[src/rtl/traffic_ctrl_multi.sv]
// Round-robin intersection controller: GREEN -> YELLOW -> ALL_RED per approach,
// with latched pedestrian walk service and a night flashing-yellow mode.
module traffic_ctrl_multi #(
    parameter int NUM_DIR = 2,
    parameter int CNT_W   = 8,
    parameter int FLASH_T = 2
) (
    input  logic                   clk,
    input  logic                   rst_n,
    input  logic                   en,
    input  logic                   tick,
    input  logic                   night_mode,
    input  logic [CNT_W-1:0]       green_time,
    input  logic [CNT_W-1:0]       yellow_time,
    input  logic [CNT_W-1:0]       allred_time,
    input  logic [NUM_DIR-1:0]     ped_req,
    output logic [3*NUM_DIR-1:0]   light,
    output logic [NUM_DIR-1:0]     walk,
    output logic [1:0]             active_dir,
    output logic [CNT_W-1:0]       remain,
    output logic                   phase_done
);

    typedef enum logic [2:0] {
        ST_IDLE   = 3'd0,
        ST_GREEN  = 3'd1,
        ST_YELLOW = 3'd2,
        ST_ALLRED = 3'd3,
        ST_FLASH  = 3'd4
    } state_t;

    localparam logic [1:0]       LAST_DIR   = 2'(NUM_DIR - 1);
    localparam logic [CNT_W-1:0] FLASH_LOAD = CNT_W'(FLASH_T - 1);
    localparam logic [2:0]       LAMP_R     = 3'b100;
    localparam logic [2:0]       LAMP_Y     = 3'b010;
    localparam logic [2:0]       LAMP_G     = 3'b001;
    localparam logic [2:0]       LAMP_OFF   = 3'b000;

    // A duration of zero is served as a single tick.
    function automatic logic [CNT_W-1:0] load_val(input logic [CNT_W-1:0] dur);
        if (dur == '0) begin
            load_val = '0;
        end else begin
            load_val = dur - CNT_W'(1);
        end
    endfunction

    function automatic logic [NUM_DIR-1:0] dir_mask(input logic [1:0] dir);
        dir_mask = '0;
        for (int d = 0; d < NUM_DIR; d++) begin
            if (int'(dir) == d) begin
                dir_mask[d] = 1'b1;
            end else begin
                dir_mask[d] = 1'b0;
            end
        end
    endfunction

    state_t              state_q, state_d;
    logic [CNT_W-1:0]    cnt_q, cnt_d;
    logic [1:0]          dir_q, dir_d;
    logic [NUM_DIR-1:0]  ped_q, ped_d;
    logic                walk_q, walk_d;
    logic                flash_y_q, flash_y_d;
    logic                done_s;
    logic                go_green_s;
    logic [1:0]          green_dir_s;
    logic                end_s;
    logic [1:0]          next_dir_s;
    logic [NUM_DIR-1:0]  ped_set_s;

    assign end_s      = tick && (cnt_q == '0);
    assign next_dir_s = (dir_q == LAST_DIR) ? 2'd0 : dir_q + 2'd1;
    assign ped_set_s  = ped_q | ped_req;

    // Next-state, counter, direction and pedestrian-latch logic.
    always_comb begin
        state_d     = state_q;
        cnt_d       = cnt_q;
        dir_d       = dir_q;
        ped_d       = ped_set_s;
        walk_d      = walk_q;
        flash_y_d   = flash_y_q;
        done_s      = 1'b0;
        go_green_s  = 1'b0;
        green_dir_s = 2'd0;
        if (!en) begin
            state_d   = ST_IDLE;
            cnt_d     = '0;
            dir_d     = 2'd0;
            ped_d     = '0;
            walk_d    = 1'b0;
            flash_y_d = 1'b0;
        end else begin
            case (state_q)
                ST_IDLE: begin
                    go_green_s  = 1'b1;
                    green_dir_s = 2'd0;
                end
                ST_GREEN: begin
                    if (end_s) begin
                        done_s  = 1'b1;
                        state_d = ST_YELLOW;
                        cnt_d   = load_val(yellow_time);
                        walk_d  = 1'b0;
                    end else if (tick) begin
                        cnt_d = cnt_q - CNT_W'(1);
                    end else begin
                        cnt_d = cnt_q;
                    end
                end
                ST_YELLOW: begin
                    if (end_s) begin
                        done_s  = 1'b1;
                        state_d = ST_ALLRED;
                        cnt_d   = load_val(allred_time);
                    end else if (tick) begin
                        cnt_d = cnt_q - CNT_W'(1);
                    end else begin
                        cnt_d = cnt_q;
                    end
                end
                ST_ALLRED: begin
                    if (end_s && night_mode) begin
                        done_s    = 1'b1;
                        state_d   = ST_FLASH;
                        cnt_d     = FLASH_LOAD;
                        flash_y_d = 1'b1;
                    end else if (end_s) begin
                        done_s      = 1'b1;
                        go_green_s  = 1'b1;
                        green_dir_s = next_dir_s;
                    end else if (tick) begin
                        cnt_d = cnt_q - CNT_W'(1);
                    end else begin
                        cnt_d = cnt_q;
                    end
                end
                ST_FLASH: begin
                    // Leaving via ALL_RED with dir parked at the last approach
                    // makes the following GREEN wrap to approach 0.
                    if (end_s && !night_mode) begin
                        done_s    = 1'b1;
                        state_d   = ST_ALLRED;
                        cnt_d     = load_val(allred_time);
                        dir_d     = LAST_DIR;
                        flash_y_d = 1'b0;
                    end else if (end_s) begin
                        cnt_d     = FLASH_LOAD;
                        flash_y_d = ~flash_y_q;
                    end else if (tick) begin
                        cnt_d = cnt_q - CNT_W'(1);
                    end else begin
                        cnt_d = cnt_q;
                    end
                end
                default: begin
                    state_d = ST_IDLE;
                end
            endcase
            if (go_green_s) begin
                state_d = ST_GREEN;
                dir_d   = green_dir_s;
                cnt_d   = load_val(green_time);
                walk_d  = |(ped_set_s & dir_mask(green_dir_s));
                ped_d   = ped_set_s & ~dir_mask(green_dir_s);
            end else begin
                walk_d = walk_d;
            end
        end
    end

    // Controller state registers.
    always_ff @(posedge clk or negedge rst_n) begin
        if (!rst_n) begin
            state_q   <= ST_IDLE;
            cnt_q     <= '0;
            dir_q     <= 2'd0;
            ped_q     <= '0;
            walk_q    <= 1'b0;
            flash_y_q <= 1'b0;
        end else begin
            state_q   <= state_d;
            cnt_q     <= cnt_d;
            dir_q     <= dir_d;
            ped_q     <= ped_d;
            walk_q    <= walk_d;
            flash_y_q <= flash_y_d;
        end
    end

    // Lamp and walk decode from the registered state.
    always_comb begin
        light = '0;
        for (int d = 0; d < NUM_DIR; d++) begin
            case (state_q)
                ST_GREEN:  light[3*d +: 3] = (int'(dir_q) == d) ? LAMP_G : LAMP_R;
                ST_YELLOW: light[3*d +: 3] = (int'(dir_q) == d) ? LAMP_Y : LAMP_R;
                ST_ALLRED: light[3*d +: 3] = LAMP_R;
                ST_FLASH:  light[3*d +: 3] = flash_y_q ? LAMP_Y : LAMP_OFF;
                default:   light[3*d +: 3] = LAMP_OFF;
            endcase
        end
        if ((state_q == ST_GREEN) && walk_q) begin
            walk = dir_mask(dir_q);
        end else begin
            walk = '0;
        end
    end

    assign active_dir = dir_q;
    assign remain     = cnt_q;
    assign phase_done = done_s;

endmodule

[config.mk]
export PLATFORM = ihp-sg13g2
export DESIGN_NAME = traffic_ctrl_multi
export DESIGN_NICKNAME = d
export VERILOG_FILES = /design/src/rtl/traffic_ctrl_multi.sv
export SDC_FILE = /design/constraint.sdc
export NUM_CORES = 1
export LEC_CHECK = 0
export ABC_AREA = 1
export BUFFER_PORTS_ARGS = -buffer_cell sg13g2_buf_2
export CORE_ASPECT_RATIO = 0.9
export CORE_MARGIN = 17
export CORE_UTILIZATION = 60
export CTS_CLUSTER_SIZE = 8
export DETAILED_ROUTE_END_ITERATION = 8
export HOLD_SLACK_MARGIN = 0.1
export PLACE_DENSITY = 0.86
export SLEW_MARGIN = 20
export SYNTH_ARGS = -nofsm -noshare
export SYNTH_HDL_FRONTEND = slang
export SYNTH_SLANG_ARGS = --single-unit
[constraint.sdc]
create_clock -name clk -period 3.1 [get_ports clk]
set_clock_uncertainty 0.05 [all_clocks]
set_input_delay 0.155 -clock clk [delete_from_list [all_inputs] [get_ports clk]]
set_output_delay 0.155 -clock clk [all_outputs]
set_load 0.03 [all_outputs]
[ihp-sg13g2_excerpts/config.mk]
# Excerpt of ihp-sg13g2/config.mk
# A value set with ?= is a default, which the design's own settings replace.
export DONT_USE_CELLS += \
sg13g2_lgcp_1 \
sg13g2_sighold \
sg13g2_slgcp_1 \
sg13g2_dfrbp_2
export IO_PLACER_V ?= Metal2
export IO_PLACER_H ?= Metal3
export MIN_ROUTING_LAYER    ?= Metal2
export MAX_ROUTING_LAYER    ?= Metal5
[ihp-sg13g2_excerpts/tech.lef]
# Excerpt of ihp-sg13g2/lef/sg13g2_tech.lef
LAYER Metal2
  TYPE ROUTING ;
  DIRECTION VERTICAL ;
  PITCH 0.48 ;
  WIDTH 0.20 ;
END Metal2
LAYER Metal3
  TYPE ROUTING ;
  DIRECTION HORIZONTAL ;
  PITCH 0.42 ;
  WIDTH 0.20 ;
END Metal3
LAYER Metal4
  TYPE ROUTING ;
  DIRECTION VERTICAL ;
  PITCH 0.48 ;
  WIDTH 0.20 ;
END Metal4
LAYER Metal5
  TYPE ROUTING ;
  DIRECTION HORIZONTAL ;
  PITCH 0.42 ;
  WIDTH 0.20 ;
END Metal5
# Excerpt of ihp-sg13g2/lef/sg13g2_stdcell.lef
SITE CoreSite
  CLASS CORE ;
  SIZE 0.48 BY 3.78 ;
END CoreSite
[ihp-sg13g2_excerpts/setRC.tcl]
# Excerpt of ihp-sg13g2/setRC.tcl
# Resistance in kohm and capacitance in pF, per um of wire. Final timing uses extracted values instead.
set_layer_rc -layer Metal2 -resistance 2.53519E-03 -capacitance 1.69121E-04
set_layer_rc -layer Metal3 -resistance 1.54329E-03 -capacitance 1.82832E-04
set_layer_rc -layer Metal4 -resistance 6.31424E-04 -capacitance 1.66454E-04
set_layer_rc -layer Metal5 -resistance 6.84051E-04 -capacitance 8.57431E-05
set_wire_rc -signal -resistance 2.07259E-03 -capacitance 1.73072E-04
set_wire_rc -clock -resistance 2.48603E-03 -capacitance 1.44812E-04
[ihp-sg13g2_excerpts/cells.lib]
/* An excerpt, not the whole library; the values are those that the flow read. Cells: for some kinds
   of gate, the type with the most instances after synthesis of the first run. It also covers part
   of the worst setup path after synthesis of the first run. Delay tables are given for some arcs of
   that path. Other cells, attributes and tables are omitted. */
/* ihp-sg13g2/lib/sg13g2_stdcell_typ_1p20V_25C.lib */
library (sg13g2_stdcell_typ_1p20V_25C) {
  delay_model : table_lookup;
  capacitive_load_unit (1,pf);
  leakage_power_unit : "1pW";
  time_unit : "1ns";
  voltage_unit : "1V";
  input_threshold_pct_fall : 50;
  input_threshold_pct_rise : 50;
  nom_temperature : 25;
  nom_voltage : 1.2;
  output_threshold_pct_fall : 50;
  output_threshold_pct_rise : 50;
  slew_lower_threshold_pct_fall : 20;
  slew_lower_threshold_pct_rise : 20;
  slew_upper_threshold_pct_fall : 80;
  slew_upper_threshold_pct_rise : 80;
  operating_conditions (sg13g2_stdcell_typ_1p20V_25C) {
    process : 1;
    temperature : 25;
    voltage : 1.2;
  }
  lu_table_template (TIMING_DELAY_7x7ds1) {
    variable_1 : input_net_transition;
    variable_2 : total_output_net_capacitance;
  }
  cell (sg13g2_inv_1) {
    area : 5.4432;
    cell_leakage_power : 63.0032;
    pin (Y) {
      direction : "output";
      function : "!(A)";
    }
    pin (A) {
      direction : "input";
      capacitance : 0.00286745;
    }
  }
  cell (sg13g2_inv_2) {
    area : 7.2576;
    pin (Y) {
      direction : "output";
      function : "!(A)";
      timing () {
        related_pin : "A";
        timing_sense : negative_unate;
        timing_type : combinational;
        cell_fall (TIMING_DELAY_7x7ds1) {
          index_1 ("0.0186, 0.0966, 0.174, 0.3294, 0.6408, 1.263, 2.5074");
          index_2 ("0.001, 0.0468, 0.078, 0.1296, 0.216, 0.36, 0.6");
          values ( \
            "0.0173028, 0.0716669, 0.106156, 0.163123, 0.258475, 0.417396, 0.68226", \
            "0.0342181, 0.117249, 0.15504, 0.213225, 0.308645, 0.46743, 0.732307", \
            "0.0429622, 0.15119, 0.195612, 0.259395, 0.357625, 0.516723, 0.781222", \
            "0.0539328, 0.201876, 0.259013, 0.336465, 0.4471, 0.613105, 0.878538", \
            "0.0687964, 0.27678, 0.354385, 0.456963, 0.594909, 0.787725, 1.07158", \
            "0.0883517, 0.380479, 0.491683, 0.632519, 0.819937, 1.06572, 1.40555", \
            "0.113438, 0.515765, 0.676644, 0.88139, 1.14059, 1.48104, 1.92428" \
          );
        }
      }
    }
    pin (A) {
      direction : "input";
      capacitance : 0.00567488;
    }
  }
  cell (sg13g2_nand2_1) {
    area : 7.2576;
    cell_leakage_power : 81.2456;
    pin (Y) {
      direction : "output";
      function : "!(A*B)";
    }
    pin (A) {
      direction : "input";
      capacitance : 0.00288593;
    }
    pin (B) {
      direction : "input";
      capacitance : 0.00297812;
    }
  }
  cell (sg13g2_nor2_1) {
    area : 7.2576;
    cell_leakage_power : 82.9235;
    pin (Y) {
      direction : "output";
      function : "!(A+B)";
    }
    pin (A) {
      direction : "input";
      capacitance : 0.00304068;
    }
    pin (B) {
      direction : "input";
      capacitance : 0.00291906;
    }
  }
  cell (sg13g2_nor3_2) {
    area : 16.3296;
    pin (Y) {
      direction : "output";
      function : "!(A+B+C)";
      timing () {
        related_pin : "C";
        timing_sense : negative_unate;
        timing_type : combinational;
        cell_rise (TIMING_DELAY_7x7ds1) {
          index_1 ("0.0186, 0.0966, 0.174, 0.3294, 0.6408, 1.263, 2.5074");
          index_2 ("0.001, 0.0468, 0.078, 0.1296, 0.216, 0.36, 0.6");
          values ( \
            "0.0462979, 0.253526, 0.390759, 0.617562, 0.997037, 1.62928, 2.68308", \
            "0.0695274, 0.282839, 0.420789, 0.648393, 1.02916, 1.66096, 2.71514", \
            "0.0837911, 0.313448, 0.451341, 0.678827, 1.05892, 1.69223, 2.74592", \
            "0.103388, 0.372808, 0.514885, 0.74282, 1.1224, 1.75539, 2.80949", \
            "0.131708, 0.469908, 0.631673, 0.872589, 1.25616, 1.88833, 2.94145", \
            "0.171893, 0.606864, 0.806901, 1.08925, 1.50625, 2.1514, 3.20189", \
            "0.229713, 0.794729, 1.05377, 1.40776, 1.91268, 2.63493, 3.73142" \
          );
        }
      }
    }
    pin (A) {
      direction : "input";
      capacitance : 0.00575969;
    }
    pin (B) {
      direction : "input";
      capacitance : 0.0057518;
    }
    pin (C) {
      direction : "input";
      capacitance : 0.00557185;
    }
  }
}
# The excerpt's cells in the synthesized netlist of the first run
[synth_cells_by_type]
columns = ["cell", "n", "area_um2"]
rows = [
  ["nor2_1", 57, 413.7],
  ["nand2_1", 37, 268.5],
  ["inv_1", 32, 174.2],
  ["nor3_2", 5, 81.6],
  ["inv_2", 3, 21.8],
  ["other types (20)", 139, 2128.3],
  ["all cells", 273, 3088.1],
]

# Cell delays on the worst setup path before layout of the first run
# No wires, ideal clock.
[synth_path_start]
path_type = "reg2out"
launch_clock_arrival_ns = 0.0000
[synth_path_arcs]
columns = ["cell", "pins", "edges", "in_slew_ns", "fanout", "load_cap_pF", "arc_delay_ns"]
rows = [
  ["dfrbpq_1", "CLK->Q", "rise->fall", 0.0000, 5, 0.0495, 0.2580],
  ["inv_2", "A->Y", "fall->rise", 0.1564, 1, 0.0057, 0.0511],
  ["nand2_2", "A->Y", "rise->fall", 0.0422, 2, 0.0105, 0.0562],
  ["nor3_2", "C->Y", "fall->rise", 0.0471, 4, 0.0145, 0.1164],
  ["nand4_1", "A->Y", "rise->fall", 0.1349, 3, 0.0133, 0.1989],
  ["nor3_2", "C->Y", "fall->rise", 0.1900, 4, 0.0203, 0.1845],
  ["inv_2", "A->Y", "rise->fall", 0.1803, 8, 0.0238, 0.0982],
  ["nor3_1", "C->Y", "fall->rise", 0.0706, 1, 0.0300, 0.3335],
]
[synth_path_end]
t_arrival_ns = 1.2967
t_required_ns = 2.8950
slack_ns = 1.5983

==> results.toml, run 1 <==
[timing]
rsz0062_at_grt = "false"
hold_viol_final = 0
worstMarginPinSlew_ns = 0.3269
fanout_violations = 0
period_needed_ns = 1.880
fin_tns_setup_ns = 0
setup_viol = 0
finalCritPeriodShare = 0.6065
max_freq_ghz = 0.5318
slew_viol_final = 0
maxSlewHeadroom = 0.8696

[worst_setup_path]
cp.required_ns = 2.89
crit_family = "simple AND/OR/NAND/NOR gates"
max_stage_delay_ns = 0.23
cp_slowest_cell = "dfrbpq_1"
cp.arrival_ns = 1.68
crit_type = "reg -> out"
crit_chain = "inv_2 > nand2_2 > nor3_2 > nand4_1 > nor3_2 > buf_1 > inv_2 > nor3_1 > buf_2"
worstSetupEndpointType = "output pin"
cp_max_fo = 8
startpoint_type = "flip-flop"
crit_buf_inv = 4

[pwr]
power_leakage_nw = 87.37
power.density_nw_per_um2 = 310.3
power_mw = 1.113
seqPwrFrac = 0.393
vdd_drop_max_mv = 4.491
internal_power_mw = 0.6552
clockPowerShare = 0.106
combPwrFrac = 0.501
swShare = 0.4115
p_switching_mw = 0.4582

[floorplanning]
die_w_um = 109.6
fp.dieH_um = 102.1
core_area_um2 = 4812
fp.dieArea_um2 = 11190
row_count = 17
initial_core_util = 0.6418
io_pins = 50
n_tap_cell = 0

[logic_synthesis]
ys_warn_count = 1
synth_top_area_cell = "dfrbpq_1"
synthCells = 273
synthesis.nets = 304
seq_area_frac_synth = 0.2697
synth_top_area_share = 0.2697
synth_cell_types = 25
synth_area_um2 = 3088
ys.flop_type = "dfrbpq_1"
synth_area_leaders = "dfrbpq_1 (27%), nor2_1 (13%), nand2_1 (8.7%)"
synth_most_common_cell = "nor2_1"
synth_seq_cells = 17
synth_common_cells = "nor2_1 (57), nand2_1 (37), inv_1 (32), o21ai_1 (18)"
syn_avg_cell_area_um2 = 11.31

[route]
wl_per_cell_um = 20.16
ant_nets = 0
metal2_length_um = 3471
drt_wl_total_um = 6672
vias = 1878
drt_iter0_markers = 82
dr.pass1.iters = 4
route.detailed.drc = 0
wl_metal3_um = 2982
routed-wl-metal4_um = 218
via_per_inst = 5.674

[clock_tree]
cts_max_level = 2
cts_buffers = 5
ctsHoldBuffers = 0
clock_latency_ns = 0.19
clk_pin_slew_ns = 0.04
postCtsSetupRepairBufs = 0
cts_num_sinks = 17
cts_tree = "done"
cts_resized = 0
root_buffer = "buf_4"
clock_path_buffers = 2

[final_layout]
antenna_cells = 0
finalInstanceArea_um2 = 3589
areaGrowthSynthToFinish_pct = 16.22
final_layout_size_suffix_gt1_frac = 0.2145
final_cell_count_no_fill = 331
fin_nets = 361

[worst_hold_path]
hp-class = "in -> async"

[global_route]
grt_pass1_wl_um = 10810
grtUsageTotal = 0.08425
antenna_found_initial = 0
grt_max_degree = 9
grt_pass1_vias = 1868
overflow = 0

[placed_design]
hpwl_um = 5670
placed_area_um2 = 3500
place.port_buffers = 49
dp.cells = 323
place_congestion = 0.5153

[job]
cap_violations = 0

[run_status]
outcome = "complete, no violations"
==> logic make-up after synthesis <==
family | synth area share
XOR/XNOR | 0.07991
flip-flops | 0.2697
AO/OA/AOI/OAI | 0.1058
AND/OR/NAND/NOR | 0.4553
buffers and inverters | 0.08931
==> per-layer routing <==
metal / global-route usage / share of wire
Metal2: 0.2144 / 0.52
Metal3: 0.1331 / 0.45
Metal4: 0 / 0.033
Metal5: 0 / 0
==> worst reg2reg max path: stages (launching register included) <==
cell and delay [ns]:
dfrbpq_1 0.23, inv_2 0.04, nand2_2 0.06, nor3_2 0.14
nand4_1 0.22, nor3_2 0.20, buf_1 0.21, inv_2 0.12
o21ai_1 0.11, nand2_1 0.06, nor2_1 0.06, nor2_1 0.05
nor2_1 0.07, nor2_1 0.04
==> final cells by class <==
cell class	count	area (um^2)
fillers	272	1223
repair buffers	54	480.8
clock buffers	5	72.58
clock inverters	3	16.33
flip-flops and latches	17	832.8
multi-input cells	216	1980
inverters	36	206.8
==> registers in the layout, indices dropped and copies added, names as in the netlist <==
register	flops
flash_y_q	1
remain	8
state_q	3
walk_q	1
active_dir	2
ped_q	2
==> power by group through the flow <==
stage	combinational [mW]	sequential [mW]	clock, mW
4_1_cts	0.556	0.437	0.119
3_5_place_dp	0.553	0.441	0
2_1_floorplan	0.372	0.473	0
3_3_place_gp	0.547	0.439	0
6_report	0.558	0.437	0.118
5_1_grt	0.620	0.444	0.131
==> layout by cell type (no fill, tap or decap), drive strengths merged <==
master / netlist / final
dfrbpq: 17 / 17
a21oi: 12 / 12
a221oi: 2 / 2
xnor2: 11 / 11
nor2b: 9 / 9
nand2b: 9 / 9
nand3b: 2 / 2
buf: 4 / 59
nand2: 41 / 41
nor2: 60 / 60
nand4: 11 / 11
xor2: 6 / 6
nor3: 16 / 16
nand3: 17 / 17
o21ai: 18 / 18
inv: 36 / 39
a21o: 2 / 2
==> through the flow <==
step,util,setup slack [ns],hold WS (ns)
finish,0.7459,1.220,0.1222
global route,0.7459,1.081,0.1051
CTS,0.7459,1.230,0.1144
detailed placement,0.7274,1.355,0.2391
global placement,0.7274,1.436,0.2360
floorplan,-,1.598,0.2020
==> final timing paths <==
kind	slack [ns]	startpoint	depth (start not counted)	end
max	1.22	remain[0]$_DFFE_PN0P_	9	phase_done
min	0.12	rst_n	1	state_q[1]$_DFFE_PN0P_
max reg2reg	1.32	remain[0]$_DFFE_PN0P_	13	remain[0]$_DFFE_PN0P_
min reg2reg	0.26	flash_y_q$_DFFE_PN0P_	2	flash_y_q$_DFFE_PN0P_
max in group asynchronous	2.36	rst_n	3	remain[5]$_DFFE_PN0P_
min in group clk	0.13	en	3	flash_y_q$_DFFE_PN0P_
Note: power is estimated with default switching activity, not from simulation.
==> inputs of run 2 (changes only) <==
--- a/config.mk
+++ b/config.mk
@@ -9,11 +9,11 @@
 export BUFFER_PORTS_ARGS = -buffer_cell sg13g2_buf_2
 export CORE_ASPECT_RATIO = 0.9
 export CORE_MARGIN = 17
-export CORE_UTILIZATION = 60
+export CORE_UTILIZATION = 50
 export CTS_CLUSTER_SIZE = 8
 export DETAILED_ROUTE_END_ITERATION = 8
 export HOLD_SLACK_MARGIN = 0.1
-export PLACE_DENSITY = 0.86
+export PLACE_DENSITY = 0.76
 export SLEW_MARGIN = 20
 export SYNTH_ARGS = -nofsm -noshare
 export SYNTH_HDL_FRONTEND = slang
==> constraint.sdc (replaced) <==
create_clock -name clk -period 1.6 [get_ports clk]
set_clock_uncertainty 0.05 [all_clocks]
set_input_delay 0.08 -clock clk [delete_from_list [all_inputs] [get_ports clk]]
set_output_delay 0.08 -clock clk [all_outputs]
set_load 0.03 [all_outputs]
==> run 2 against run 1 <==
  * Final cell count grew 9.1%
  * Routed wire length grew 5.3%
  * Hold slack gained 0.0055 ns
  * Total power grew 100%
  * Die area grew 13%
  * Clock power grew 97%
  * Combinational power grew 110%
  * Critical endpoint is now remain[5]$_DFFE_PN0P_
  * Final area grew 8.4%
  * Critical path type is now reg -> reg
  * Critical path depth grew 1
  * Highest routed layer is now Metal5
  * Register-to-register slack lost 1.2 ns
  * Utilization shrank 9.0 points
  * Sequential share of layout area shrank 1.7 points
==> results.toml, run 2 (same netlist as run 1, synthesis figures left out) <==
[run_status]
outcome = "complete, no violations"

[clock_tree]
clk_pin_slew_ns = 0.04
cts_tree = "done"
clock_path_buffers = 2
cts_buffers = 5
root_buffer = "buf_4"
cts_max_level = 2
cts_num_sinks = 17
clock_latency_ns = 0.19

[floorplanning]
core_area_um2 = 5929
initial_core_util = 0.5208
row_count = 19
fp.dieArea_um2 = 12680
io_pins = 50
n_tap_cell = 0
fp.dieH_um = 108.6
die_w_um = 116.8

[worst_setup_path]
startpoint_type = "flip-flop"
reg2reg_to = "remain[5]$_DFFE_PN0P_"
r2r_cells = 10
worstSetupEndpointType = "flip-flop"
cp_max_fo = 7
crit_buf_inv = 1
cp.required_ns = 1.62
crit_family = "simple AND/OR/NAND/NOR gates"
crit_chain = "nor3_2 > nand4_1 > nor3_2 > nand3_1 > nand2_2 > buf_1 > nand4_1 > nand2_2 > nor2_1 > nor2_1"
crit_type = "reg -> reg"
max_stage_delay_ns = 0.21
cp_slowest_cell = "dfrbpq_2"
regToRegSetupSlack_ns = 0.1
cp.arrival_ns = 1.52
regToRegStartpoint = "remain[1]$_DFFE_PN0P_"

[pwr]
vdd_drop_max_mv = 4.758
power_leakage_nw = 146.8
power.density_nw_per_um2 = 583.8
power_mw = 2.271

[final_layout]
antenna_cells = 0
largest_register_ff_count = 8
final_layout_size_suffix_gt1_frac = 0.2244
areaGrowthSynthToFinish_pct = 25.97
fin_nets = 391
finalInstanceArea_um2 = 3890
mostFrequentLayoutCells = "nor2_1 (56), buf_2 (51), nand2_1 (37)"
nFillCells = 338
final_common_cell = "nor2_1"

[timing]
holdWs_ns = 0.1277
worstMarginPinSlew_ns = 0.2320
period_needed_ns = 1.503
timing.final.ws_setup_ns = 0.09733
setup_viol = 0
maxSlewHeadroom = 0.9075
fin_tns_setup_ns = 0
slew_viol_final = 0
finalCritPeriodShare = 0.9392
hold_viol_final = 0
fanout_violations = 0
max_freq_ghz = 0.6655

[route]
via_per_inst = 5.587
ant_nets = 0
drt_iter0_markers = 96
wl_metal3_um = 3151
drt_wl_total_um = 7028
vias = 2017
wl_per_cell_um = 19.47
route.detailed.drc = 0
dr.pass1.iters = 4
routed-wl-metal4_um = 338
metal2_length_um = 3510

[placed_design]
place_congestion = 0.4970
place.port_buffers = 49
hpwl_um = 5734
dp_slack_ns = 0.09576
placed_area_um2 = 3589

[global_route]
grt_max_degree = 9
grt_pass1_wl_um = 11350
grtUsageTotal = 0.07671
grt_pass1_vias = 2007
antenna_found_initial = 0
overflow = 0

[worst_hold_path]
hold_depth = 3
min_from = "night_mode"
min_to = "state_q[2]$_DFFE_PN0P_"
hp-class = "in -> reg"

[job]
cap_violations = 0
-- run 2: cell types whose count changed in the layout (fill, tap and decap cells not counted), moves of 2 or more --
cell	before	now
buf_1	5	28
nor3_2	5	7
dfrbpq_1	17	15
nor3_1	11	9
buf_2	49	51
dlygate4sd3_1	0	4
dfrbpq_2	0	2
-- run 2: power by group --
| part | switching, mW | internal [mW] |
|---|---|---|
| registers | 0.0826 | 0.765 |
| clock network | 0.112 | 0.121 |
| logic | 0.734 | 0.458 |
| total | 0.928 | 1.34 |
-- run 2: area by class of cell --
| cell class | count | area [um^2] | area share |
|---|---|---|---|
| clock buffer | 5 | 72.58 | 0.01866 |
| clock inverter | 3 | 16.33 | 0.004198 |
| inverter | 36 | 208.7 | 0.05364 |
| multi-input combinational | 216 | 2001 | 0.5145 |
| sequential | 17 | 836.4 | 0.2150 |
| timing repair buffer | 84 | 754.8 | 0.1940 |
-- run 2: layer usage --
metal | GRT usage | part of all wire
Metal2 | 0.1843 | 0.50
Metal3 | 0.1282 | 0.45
Metal4 | 0.001108 | 0.048
Metal5 | 0 | 0.0038
-- run 2: what timing repair did --
item | 4_1_cts | 5_1_grt
setup endpoints to repair | 0 | 12
hold endpoints to repair | 9 | 0
resized for setup | 0 | 8
hold buffers | 4 | 0
setup buffers | 0 | 17
-- run 2: worst max path at each step --
| stage | depth (start not counted) | endpoint | slack [ns] | from |
|---|---|---|---|---|
| 3_3_place_gp | 12 | remain[6]$_DFFE_PN0P_ | 0.12 | remain[0]$_DFFE_PN0P_ |
| 5_1_grt | 10 | remain[1]$_DFFE_PN0P_ | -0.04 | remain[1]$_DFFE_PN0P_ |
| 4_1_cts | 9 | phase_done | 0.04 | remain[0]$_DFFE_PN0P_ |
| 6_report | 10 | remain[5]$_DFFE_PN0P_ | 0.1 | remain[1]$_DFFE_PN0P_ |
| 2_1_floorplan | 12 | remain[0]$_DFFE_PN0P_ | 0.13 | remain[0]$_DFFE_PN0P_ |
| 3_5_place_dp | 12 | remain[4]$_DFFE_PN0P_ | 0.1 | remain[0]$_DFFE_PN0P_ |
-- run 2: metrics by stage --
stage	utilization	instances
6_report	0.6561	361
3_3_place_gp	0.6053	333
4_1_cts	0.6313	345
3_5_place_dp	0.6053	333
2_1_floorplan	-	273
5_1_grt	0.6561	361
-- run 2: tightest hold or removal path, stage by stage --
cell	delay [ns]
buf_2	0.09
o21ai_1	0.11
o21ai_1	0.05
